**src/rtl/hazard_pkg.sv**
```systemverilog
// Shared types and constants for the pipeline hazard controller.
package hazard_pkg;

   typedef enum logic {
      MEM_IDLE = 1'b0,
      MEM_WAIT = 1'b1
   } mem_state_t;

   localparam logic [4:0] REG_X0 = 5'd0;
   localparam int DEF_MEM_TIMEOUT = 16;

endpackage

```
**src/rtl/hazard_unit_if.sv**
```systemverilog
// Pipeline <-> hazard-controller signal bundle; master is the datapath side, slave the controller.
interface hazard_unit_if #(
   parameter int CNT_W = 32
);
   logic [4:0]       rs1D;
   logic [4:0]       rs2D;
   logic [4:0]       rdE;
   logic             ResultSrcE0;
   logic             PCSrcE;
   logic             MemReqM;
   logic             dmem_ready;
   logic             dmem_req;
   logic             StallF;
   logic             StallD;
   logic             StallE;
   logic             StallM;
   logic             FlushD;
   logic             FlushE;
   logic             FlushW;
   logic             mem_fault;
   logic [CNT_W-1:0] stall_cycles;
   logic [CNT_W-1:0] flush_events;

   modport master (
      output rs1D, rs2D, rdE, ResultSrcE0, PCSrcE, MemReqM, dmem_ready,
      input  dmem_req, StallF, StallD, StallE, StallM, FlushD, FlushE, FlushW,
      input  mem_fault, stall_cycles, flush_events
   );

   modport slave (
      input  rs1D, rs2D, rdE, ResultSrcE0, PCSrcE, MemReqM, dmem_ready,
      output dmem_req, StallF, StallD, StallE, StallM, FlushD, FlushE, FlushW,
      output mem_fault, stall_cycles, flush_events
   );
endinterface

```
**src/rtl/hazard_unit_mem_wait_fsm.sv**
```systemverilog
// Data-memory wait tracker: stalls while an access is outstanding, releases and flags a
// sticky fault if the memory fails to answer within MEM_TIMEOUT cycles.
module mem_wait_fsm
   import hazard_pkg::*;
#(
   parameter int MEM_TIMEOUT = DEF_MEM_TIMEOUT
) (
   input  logic clk,
   input  logic rst_n,
   input  logic mem_req,
   input  logic dmem_ready,
   output logic mem_stall,
   output logic dmem_req,
   output logic mem_fault
);
   localparam int CW = (MEM_TIMEOUT > 2) ? $clog2(MEM_TIMEOUT) : 1;
   localparam logic [CW-1:0] LAST = CW'(MEM_TIMEOUT - 1);

   mem_state_t    state, state_nxt;
   logic [CW-1:0] wait_cnt, cnt_nxt;
   logic          fault_set;

   always_ff @(posedge clk or negedge rst_n) begin
      if (!rst_n) begin
         state     <= MEM_IDLE;
         wait_cnt  <= '0;
         mem_fault <= 1'b0;
      end else begin
         state    <= state_nxt;
         wait_cnt <= cnt_nxt;
         if (fault_set) mem_fault <= 1'b1;
      end
   end

   always_comb begin
      state_nxt = state;
      cnt_nxt   = wait_cnt;
      mem_stall = 1'b0;
      dmem_req  = 1'b0;
      fault_set = 1'b0;
      unique case (state)
         MEM_IDLE: begin
            dmem_req = mem_req;
            if (mem_req && !dmem_ready) begin
               mem_stall = 1'b1;
               state_nxt = MEM_WAIT;
               cnt_nxt   = CW'(1);
            end
         end
         MEM_WAIT: begin
            dmem_req = 1'b1;
            if (dmem_ready) begin
               state_nxt = MEM_IDLE;
               cnt_nxt   = '0;
            end else if (wait_cnt == LAST) begin
               // Give up: free the pipeline rather than hang, but remember it happened.
               fault_set = 1'b1;
               state_nxt = MEM_IDLE;
               cnt_nxt   = '0;
            end else begin
               mem_stall = 1'b1;
               cnt_nxt   = wait_cnt + CW'(1);
            end
         end
      endcase
   end

endmodule

```
**src/rtl/hazard_unit.sv**
```systemverilog
// Stall/flush controller for the 5-stage RV32 pipeline: load-use, redirects, memory waits,
// plus stall/flush performance counters.
module hazard_unit
   import hazard_pkg::*;
#(
   parameter int MEM_TIMEOUT = DEF_MEM_TIMEOUT,
   parameter int CNT_W       = 32
) (
   input logic          clk,
   input logic          rst_n,
   hazard_unit_if.slave hz
);
   logic             mem_stall;
   logic             lw_stall;
   logic [CNT_W-1:0] stall_cycles;
   logic [CNT_W-1:0] flush_events;

   mem_wait_fsm #(
      .MEM_TIMEOUT(MEM_TIMEOUT)
   ) u_mem_wait (
      .clk        (clk),
      .rst_n      (rst_n),
      .mem_req    (hz.MemReqM),
      .dmem_ready (hz.dmem_ready),
      .mem_stall  (mem_stall),
      .dmem_req   (hz.dmem_req),
      .mem_fault  (hz.mem_fault)
   );

   assign lw_stall = hz.ResultSrcE0 && (hz.rdE != REG_X0) &&
                     ((hz.rdE == hz.rs1D) || (hz.rdE == hz.rs2D));

   // A memory wait freezes everything up to MEM; load-use and redirects replay after release.
   always_comb begin
      hz.StallF = lw_stall;
      hz.StallD = lw_stall;
      hz.StallE = 1'b0;
      hz.StallM = 1'b0;
      hz.FlushD = hz.PCSrcE;
      hz.FlushE = lw_stall | hz.PCSrcE;
      hz.FlushW = 1'b0;
      if (mem_stall) begin
         hz.StallF = 1'b1;
         hz.StallD = 1'b1;
         hz.StallE = 1'b1;
         hz.StallM = 1'b1;
         hz.FlushD = 1'b0;
         hz.FlushE = 1'b0;
         hz.FlushW = 1'b1;
      end
   end

   always_ff @(posedge clk or negedge rst_n) begin
      if (!rst_n) begin
         stall_cycles <= '0;
         flush_events <= '0;
      end else begin
         stall_cycles <= stall_cycles + CNT_W'(hz.StallF);
         flush_events <= flush_events + CNT_W'(hz.PCSrcE & ~mem_stall);
      end
   end

   assign hz.stall_cycles = stall_cycles;
   assign hz.flush_events = flush_events;

endmodule
```
**src/flat_wrapper.sv**
```systemverilog
// flat-port wrapper written by rule: the top's interface ports become plain ports
module hazard_unit_flat import hazard_pkg::*;
#(
   parameter int MEM_TIMEOUT = DEF_MEM_TIMEOUT,
   parameter int CNT_W       = 32
)
  (clk, rst_n, hz_rs1D, hz_rs2D, hz_rdE, hz_ResultSrcE0, hz_PCSrcE, hz_MemReqM, hz_dmem_ready, hz_dmem_req, hz_StallF, hz_StallD, hz_StallE, hz_StallM, hz_FlushD, hz_FlushE, hz_FlushW, hz_mem_fault, hz_stall_cycles, hz_flush_events);
  hazard_unit_if #(.CNT_W(CNT_W)) hz_i ();
  input logic clk;
  input logic rst_n;
  input wire logic [$bits(hz_i.rs1D)-1:0] hz_rs1D;
  input wire logic [$bits(hz_i.rs2D)-1:0] hz_rs2D;
  input wire logic [$bits(hz_i.rdE)-1:0] hz_rdE;
  input wire logic [$bits(hz_i.ResultSrcE0)-1:0] hz_ResultSrcE0;
  input wire logic [$bits(hz_i.PCSrcE)-1:0] hz_PCSrcE;
  input wire logic [$bits(hz_i.MemReqM)-1:0] hz_MemReqM;
  input wire logic [$bits(hz_i.dmem_ready)-1:0] hz_dmem_ready;
  output wire logic [$bits(hz_i.dmem_req)-1:0] hz_dmem_req;
  output wire logic [$bits(hz_i.StallF)-1:0] hz_StallF;
  output wire logic [$bits(hz_i.StallD)-1:0] hz_StallD;
  output wire logic [$bits(hz_i.StallE)-1:0] hz_StallE;
  output wire logic [$bits(hz_i.StallM)-1:0] hz_StallM;
  output wire logic [$bits(hz_i.FlushD)-1:0] hz_FlushD;
  output wire logic [$bits(hz_i.FlushE)-1:0] hz_FlushE;
  output wire logic [$bits(hz_i.FlushW)-1:0] hz_FlushW;
  output wire logic [$bits(hz_i.mem_fault)-1:0] hz_mem_fault;
  output wire logic [$bits(hz_i.stall_cycles)-1:0] hz_stall_cycles;
  output wire logic [$bits(hz_i.flush_events)-1:0] hz_flush_events;
  assign hz_i.rs1D = hz_rs1D;
  assign hz_i.rs2D = hz_rs2D;
  assign hz_i.rdE = hz_rdE;
  assign hz_i.ResultSrcE0 = hz_ResultSrcE0;
  assign hz_i.PCSrcE = hz_PCSrcE;
  assign hz_i.MemReqM = hz_MemReqM;
  assign hz_i.dmem_ready = hz_dmem_ready;
  assign hz_dmem_req = hz_i.dmem_req;
  assign hz_StallF = hz_i.StallF;
  assign hz_StallD = hz_i.StallD;
  assign hz_StallE = hz_i.StallE;
  assign hz_StallM = hz_i.StallM;
  assign hz_FlushD = hz_i.FlushD;
  assign hz_FlushE = hz_i.FlushE;
  assign hz_FlushW = hz_i.FlushW;
  assign hz_mem_fault = hz_i.mem_fault;
  assign hz_stall_cycles = hz_i.stall_cycles;
  assign hz_flush_events = hz_i.flush_events;
  hazard_unit #(.MEM_TIMEOUT(MEM_TIMEOUT), .CNT_W(CNT_W)) u_core (.clk(clk), .rst_n(rst_n), .hz(hz_i));
endmodule
```
**config.mk**
```make
export PLATFORM = asap7
export DESIGN_NAME = hazard_unit_flat
export DESIGN_NICKNAME = d
export VERILOG_FILES = /design/src/rtl/hazard_pkg.sv /design/src/rtl/hazard_unit_if.sv /design/src/rtl/hazard_unit_mem_wait_fsm.sv /design/src/rtl/hazard_unit.sv /design/src/flat_wrapper.sv
export SDC_FILE = /design/constraint.sdc
export NUM_CORES = 1
export LEC_CHECK = 0
export ABC_CLOCK_PERIOD_IN_PS = 490
export BUFFER_PORTS_ARGS = -buffer_cell BUFx3_ASAP7_75t_R
export CAP_MARGIN = 20
export CORE_ASPECT_RATIO = 0.6
export CORE_MARGIN = 1.2
export CORE_UTILIZATION = 41
export CORNER = BC
export CTS_BUF_LIST = BUFx4_ASAP7_75t_R BUFx8_ASAP7_75t_R
export CTS_CLUSTER_SIZE = 28
export DETAILED_ROUTE_END_ITERATION = 16
export GPL_ROUTABILITY_DRIVEN = 0
export GPL_TIMING_DRIVEN = 0
export HOLD_SLACK_MARGIN = 8.0
export PLACE_DENSITY = 0.73
export SETUP_SLACK_MARGIN = 20.0
export SLEW_MARGIN = 20
export SYNTH_ARGS = -nofsm -noshare
export SYNTH_HDL_FRONTEND = slang
export SYNTH_SLANG_ARGS = --single-unit
```
**constraint.sdc**
```tcl
# times in ps, capacitances in fF
create_clock -name clk -period 490 [get_ports clk]
set_input_delay 73.5 -clock clk [delete_from_list [all_inputs] [get_ports clk]]
set_output_delay 73.5 -clock clk [all_outputs]
set_load 0.5 [all_outputs]
```
==> out/summary.txt, run 1 <==
outcome -> finished, final reports clean
setup TNS -> 0 ps
DP HPWL -> 958 um
Period minus WS final -> 342 ps
distinct cell type count after synthesis -> 29
CTS tree -> done
Clk pwr share -> 0.183
static leakage -> 42.6 nW
Layout area overhead -> 25.3%
Worst VDD drop -> 0.00280 V
final wirelength -> 1.26 mm
Clock Sinks -> 70
sw power -> 263 uW
# port buffers -> 93
crit path DAT -> 269 ps
M3 Usage GRT -> 0.134
Comb power frac -> 0.385
HP Class -> in -> async
CP max-delay cell -> DFFASRHQNx1
Reg-to-Reg End -> u_core.hz.flush_events[31]
crit-path max FO -> 13
post-route ant nets -> 0
Final Net Count -> 590
RSZ-0062 raised after global routing -> no
vias -> 4309
DP Cell Count -> 623
Final Max Slew Viols -> 0
global-route wire length before repair -> 2.01 mm
largest family of logic cells by synthesized area -> XOR/XNOR gates
sw frac -> 0.343
Die W -> 17.9 um
busiest grt layer -> M2
Synth Register Bits -> 70
share of layout cells above drive strength 1 -> 0.429
crit path to -> hz_StallM
post-CTS sizing -> 0
first-pass detailed-route iteration total -> 3
worst path cell trace -> BUFx6f, OR5x1, OA211x2, BUFx4f, BUFx3, BUFx2, BUFx2, BUFx3
skew final -> 3.17 ps
Slew @ Worst Pin -> 94.1 ps
GRT Util Overall -> 0.0743
final cell count without fillers -> 640
CTS buffer count -> 9
final period utilization -> 0.699
reg2reg start -> u_core.hz.flush_events[6]
H-tree depth -> 3
CP Launch Type -> register
CTS Buffer Depth -> 2
critical path launch point -> u_core.u_mem_wait.state
Ys Warns -> 1
Clock transition at path regs -> 18 ps
Max Freq -> 2.92 GHz
via/cell ratio -> 6.73
CTS Root Cell -> BUFx4
cell family with most CP delay -> buffers and inverters
M2 GRT Util -> 0.177
die area -> 209 um2
row count -> 33
cell internal pwr -> 504 uW
Syn Area/Cell -> 0.149 um2
postcts setup bufs -> 0
DRC errors left -> 0
pwr/cell area -> 10400 mW/mm2
Critical Setup Path Class -> reg -> out
final hold violation count -> 0
vias in the first global route -> 3973
Final setup viols -> 0
Flop pwr share -> 0.432
Buf+Inv Stages, Crit Path -> 6
gr ovfl total -> 0
# IOs -> 94
CP endpoint kind -> output port
Worst path depth -> 8
DRT iter0 DRCs -> 117
Initial Util -> 0.429
chip height -> 11.7 um
clock latency on the worst-skew pair -> 48 ps
M4 Use GR -> 0.0339
largest net degree at the start of global routing -> 71
Crit path required time -> 417 ps
filler instances -> 747
sequential share of the synthesized area -> 0.450
post-synthesis xor/xnor area fraction -> 0.197
Routed WL per cell -> 1.98 um
Syn Std Cell Area -> 59.0 um2
adder-cell share of the synthesized area -> 0
# diodes -> 0
core area -> 138 um2
Max Cap Viol -> 0
Syn Inst Count -> 395
r2r setup slk -> 235 ps
complex-gate fraction of the synthesized area -> 0.0788
CTS Hold Buffers Added -> 0
simple-gate area share of the yosys netlist -> 0.190
Worst R2R Path Depth -> 6
slowest stage delay, CP -> 44 ps
max_slew headroom -> 0.706
routing by layer:
| layer | wire (um) | share of wire |
|---|---|---|
| M2 | 525 | 0.42 |
| M6 | 0 | 0 |
| M4 | 128 | 0.10 |
| M7 | 0 | 0 |
| M5 | 46 | 0.036 |
| M3 | 563 | 0.45 |
cell usage after synthesis, drive strengths merged:
cell | instances | area (um2)
BUF | 17 | 1.46
OR5 | 11 | 1.28
XOR2 | 1 | 0.160
INV | 80 | 3.50
AO32 | 3 | 0.350
OR4 | 23 | 2.36
OA211 | 21 | 2.45
AND3 | 3 | 0.262
DFFASRHQN | 70 | 26.5
AND4 | 3 | 0.306
NAND2 | 3 | 0.262
AO21 | 2 | 0.175
TIEHI | 1 | 0.0437
OR2 | 9 | 0.787
OAI21 | 3 | 0.350
AND5 | 3 | 0.350
OR3 | 26 | 2.42
XNOR2 | 71 | 11.5
AND2 | 4 | 0.350
OA21 | 13 | 1.33
NOR3 | 5 | 0.802
NOR2 | 23 | 2.01
logic make-up after synthesis:
family,count (synthesis)
AO/OA/AOI/OAI,42
flip-flops,70
AND/OR/NAND/NOR,113
XOR/XNOR,72
other,1
buffers and inverters,97
power groups by stage:
stage          Sequential [mW]  Combinational (mW)  Clock, mW
5_1_grt                  0.336               0.310      0.149
2_1_floorplan            0.326               0.191          0
3_3_place_gp             0.334               0.292          0
3_5_place_dp             0.336               0.295          0
4_1_cts                  0.331               0.296      0.142
6_report                 0.331               0.295      0.141
layout by cell type (no fill, tap or decap), types with 3 or more instances in the layout:
cell | netlist | layout
BUFx3 | 2 | 95
INVx1 | 80 | 80
DFFASRHQNx1 | 70 | 70
TIEHIx1 | 1 | 70
XNOR2x2 | 66 | 66
NOR2x1 | 23 | 23
OR3x1 | 22 | 22
OR4x1 | 22 | 22
OA211x2 | 21 | 21
OA21x2 | 13 | 13
BUFx2 | 12 | 12
OR5x1 | 11 | 11
OR2x2 | 9 | 9
BUFx4 | 0 | 9
NOR3x1 | 5 | 5
XNOR2x1 | 5 | 5
AND2x2 | 4 | 4
NAND2x1 | 3 | 3
AND5x1 | 3 | 3
AND4x1 | 3 | 3
AND3x1 | 3 | 3
OR3x4 | 3 | 3
OAI21x1 | 3 | 3
AO32x1 | 3 | 3
INVx2 | 0 | 3
worst register-to-register path, stage by stage, from the launching register on:
cell         delay, ps
DFFASRHQNx1         56
OR4x1               41
OR5x1               46
OR3x2               32
BUFx6f              18
OR5x1               38
XNOR2x1             11
registers in the layout (all words and copies together), names as in the netlist:
name / flops
u_core.hz.flush_events: 32
u_core.hz.stall_cycles: 32
u_core.u_mem_wait.wait_cnt: 4
u_core.u_mem_wait.mem_fault: 1
u_core.u_mem_wait.state: 1
metrics by stage:
step / util / power (mW) / setup WS (ps) / instance area (um2) / hold slack [ps]
3_3_place_gp: 0.524 / 0.627 / 191 / 72.1 / 37.5
3_5_place_dp: 0.524 / 0.632 / 191 / 72.1 / 37.6
2_1_floorplan: - / 0.517 / 229 / 62.0 / 35.9
4_1_cts: 0.535 / 0.769 / 148 / 73.6 / 37.9
6_report: 0.537 / 0.767 / 148 / 73.9 / 27.6
5_1_grt: 0.537 / 0.795 / 140 / 73.9 / 27.7
area by class of cell:
class                           count  area (um2)  share of cell area
Inverter                           80        3.50              0.0473
Tie cell                           70        3.06              0.0414
Buffer                             17        1.46              0.0197
Clock inverter                      6       0.437             0.00592
Sequential cell                    70        26.5               0.359
Clock buffer                       10        1.09              0.0148
Tap cell                           66        1.92              0.0260
Timing Repair Buffer               94        8.46               0.114
Multi-Input combinational cell    227        27.5               0.372
how the worst min path moves through the flow:
stage / cells past startpoint / from / endpoint / slack, ps
3_3_place_gp: 1 / u_core.u_mem_wait.mem_fault / u_core.u_mem_wait.mem_fault / 37
5_1_grt: 1 / rst_n / u_core.hz.flush_events[5] / 28
3_5_place_dp: 1 / u_core.u_mem_wait.mem_fault / u_core.u_mem_wait.mem_fault / 38
6_report: 1 / rst_n / u_core.hz.flush_events[5] / 28
4_1_cts: 1 / u_core.u_mem_wait.mem_fault / u_core.u_mem_wait.mem_fault / 38
2_1_floorplan: 1 / u_core.u_mem_wait.mem_fault / u_core.u_mem_wait.mem_fault / 36
(Power assumes the default switching activity.)
==> run 2: changes to the inputs <==
Settings changed: ABC_CLOCK_PERIOD_IN_PS 490 to 320.
Clock period 490 ps to 320 ps, I/O delays scaled along.
==> out/summary.txt, run 2 (synthesized netlist as in run 1, its figures left out) <==
outcome -> finished, final reports clean
DRT iter0 DRCs -> 136
first-pass detailed-route iteration total -> 4
global-route wire length before repair -> 2.01 mm
final hold violation count -> 0
critical path launch point -> u_core.u_mem_wait.state
sequential cell area -> 26.5 um2
most frequent cells in the layout -> 99 x BUFx3, 80 x INVx1, 70 x DFFASRHQNx1, 70 x TIEHIx1, 66 x XNOR2x2
RSZ-0062 raised after global routing -> no
r2r setup slk -> 65 ps
vias -> 4278
highest metal used -> M5
final period utilization -> 0.910
hold_ws -> 15.4 ps
pre-CTS WS -> 55.8 ps
static leakage -> 43.2 nW
Worst VDD drop -> 0.00433 V
DP HPWL -> 958 um
CTS Buffer Depth -> 2
Period minus WS final -> 291 ps
core area -> 138 um2
Die W -> 17.9 um
wire length on M3 -> 566 um
Clock Sinks -> 70
Crit path required time -> 272 ps
Max Freq -> 3.44 GHz
post-route ant nets -> 0
chip height -> 11.7 um
Clock transition at path regs -> 18 ps
crit path to -> hz_StallF
M4 wire length -> 134 um
setup TNS -> 0 ps
HP Class -> in -> async
# IOs -> 94
reg2reg start -> u_core.hz.flush_events[6]
via/cell ratio -> 6.62
Max Cap Viol -> 0
die area -> 209 um2
CTS Root Cell -> BUFx4
Slew @ Worst Pin -> 88.7 ps
share of layout cells above drive strength 1 -> 0.434
Worst R2R Path Depth -> 6
Reg-to-Reg End -> u_core.hz.flush_events[31]
DRC errors left -> 0
Initial Util -> 0.429
# port buffers -> 93
clock latency on the worst-skew pair -> 48 ps
most common cell after layout, fill and taps aside -> BUFx3
filler instances -> 745
Critical Setup Path Class -> reg -> out
largest net degree at the start of global routing -> 71
pwr/cell area -> 15800 mW/mm2
Routed WL per cell -> 1.96 um
CTS buffer count -> 9
gr ovfl total -> 0
Final Max Slew Viols -> 0
Final Net Count -> 596
row count -> 33
CTS tree -> done
area taken by multi-input logic gates -> 27.5 um2
GRT Util Overall -> 0.0743
crit path DAT -> 243 ps
Final setup viols -> 0
H-tree depth -> 3
CP endpoint kind -> output port
skew final -> 3.10 ps
final worst slack -> 28.9 ps
DRT M2 WL -> 520 um
final wirelength -> 1.27 mm
crit-path max FO -> 7
CP Launch Type -> register
vias in the first global route -> 3970
Layout area overhead -> 26.4%
largest registers -> u_core.hz.flush_events (32), u_core.hz.stall_cycles (32), u_core.u_mem_wait.wait_cnt (4)
# diodes -> 0
max_slew headroom -> 0.723
total power -> 1.18 mW
==> run 2: cell type report <==
class | count | share of cell area
clock inverter | 6 | 0.00586
inverter | 80 | 0.0469
tie | 70 | 0.0410
clock buffer | 10 | 0.0147
tap | 66 | 0.0258
buffer | 17 | 0.0217
multi-input combinational | 227 | 0.368
sequential | 70 | 0.356
timing repair buffer | 100 | 0.120
==> run 2: per-stage QoR <==
stage,std cells,util,cell area [um2]
floorplan,464,-,62.0
global placement,623,0.524,72.1
detailed placement,623,0.524,72.1
CTS,639,0.536,73.7
global route,646,0.542,74.6
finish,646,0.542,74.6
==> run 2: repair_timing <==
| action | CTS | global route |
|---|---|---|
| pin swaps | 0 | 0 |
| hold endpoints to repair | 0 | 7 |
| setup buffers | 0 | 5 |
| gates resized for setup | 5 | 1 |
| hold buffers | 0 | 1 |
| endpoints found under the setup margin | 5 | 3 |
==> run 2: routing by layer <==
| metal | up-vias | global-route usage |
|---|---|---|
| M4 | 58 | 0.0339 |
| M3 | 279 | 0.134 |
| M7 | - | 0 |
| M5 | 0 | 0.0208 |
| M1 | 1573 | - |
| M2 | 2368 | 0.177 |
| M6 | 0 | 0 |
==> run 2: how the worst min path moves through the flow <==
stage | from | endpoint | depth (start not counted)
finish | rst_n | u_core.hz.flush_events[5] | 2
global route | hz_dmem_ready | u_core.u_mem_wait.mem_fault | 3
CTS | hz_dmem_ready | u_core.u_mem_wait.mem_fault | 3
detailed placement | u_core.u_mem_wait.mem_fault | u_core.u_mem_wait.mem_fault | 1
global placement | u_core.u_mem_wait.mem_fault | u_core.u_mem_wait.mem_fault | 1
floorplan | rst_n | u_core.hz.flush_events[0] | 0
==> run 2: worst max-delay path, stage by stage (launching register included) <==
cell and delay, ps:
DFFASRHQNx1 43, BUFx6f 16, OR5x1 30, OA211x2 28, BUFx6f 15, BUFx6f 15, OR2x2 20, BUFx2 14
BUFx3 12
==> run 2: power by group <==
| part | switching [mW] | internal, mW | total (mW) |
|---|---|---|---|
| clock network | 0.125 | 0.0900 | 0.215 |
| registers | 0.104 | 0.403 | 0.507 |
| logic | 0.174 | 0.283 | 0.458 |
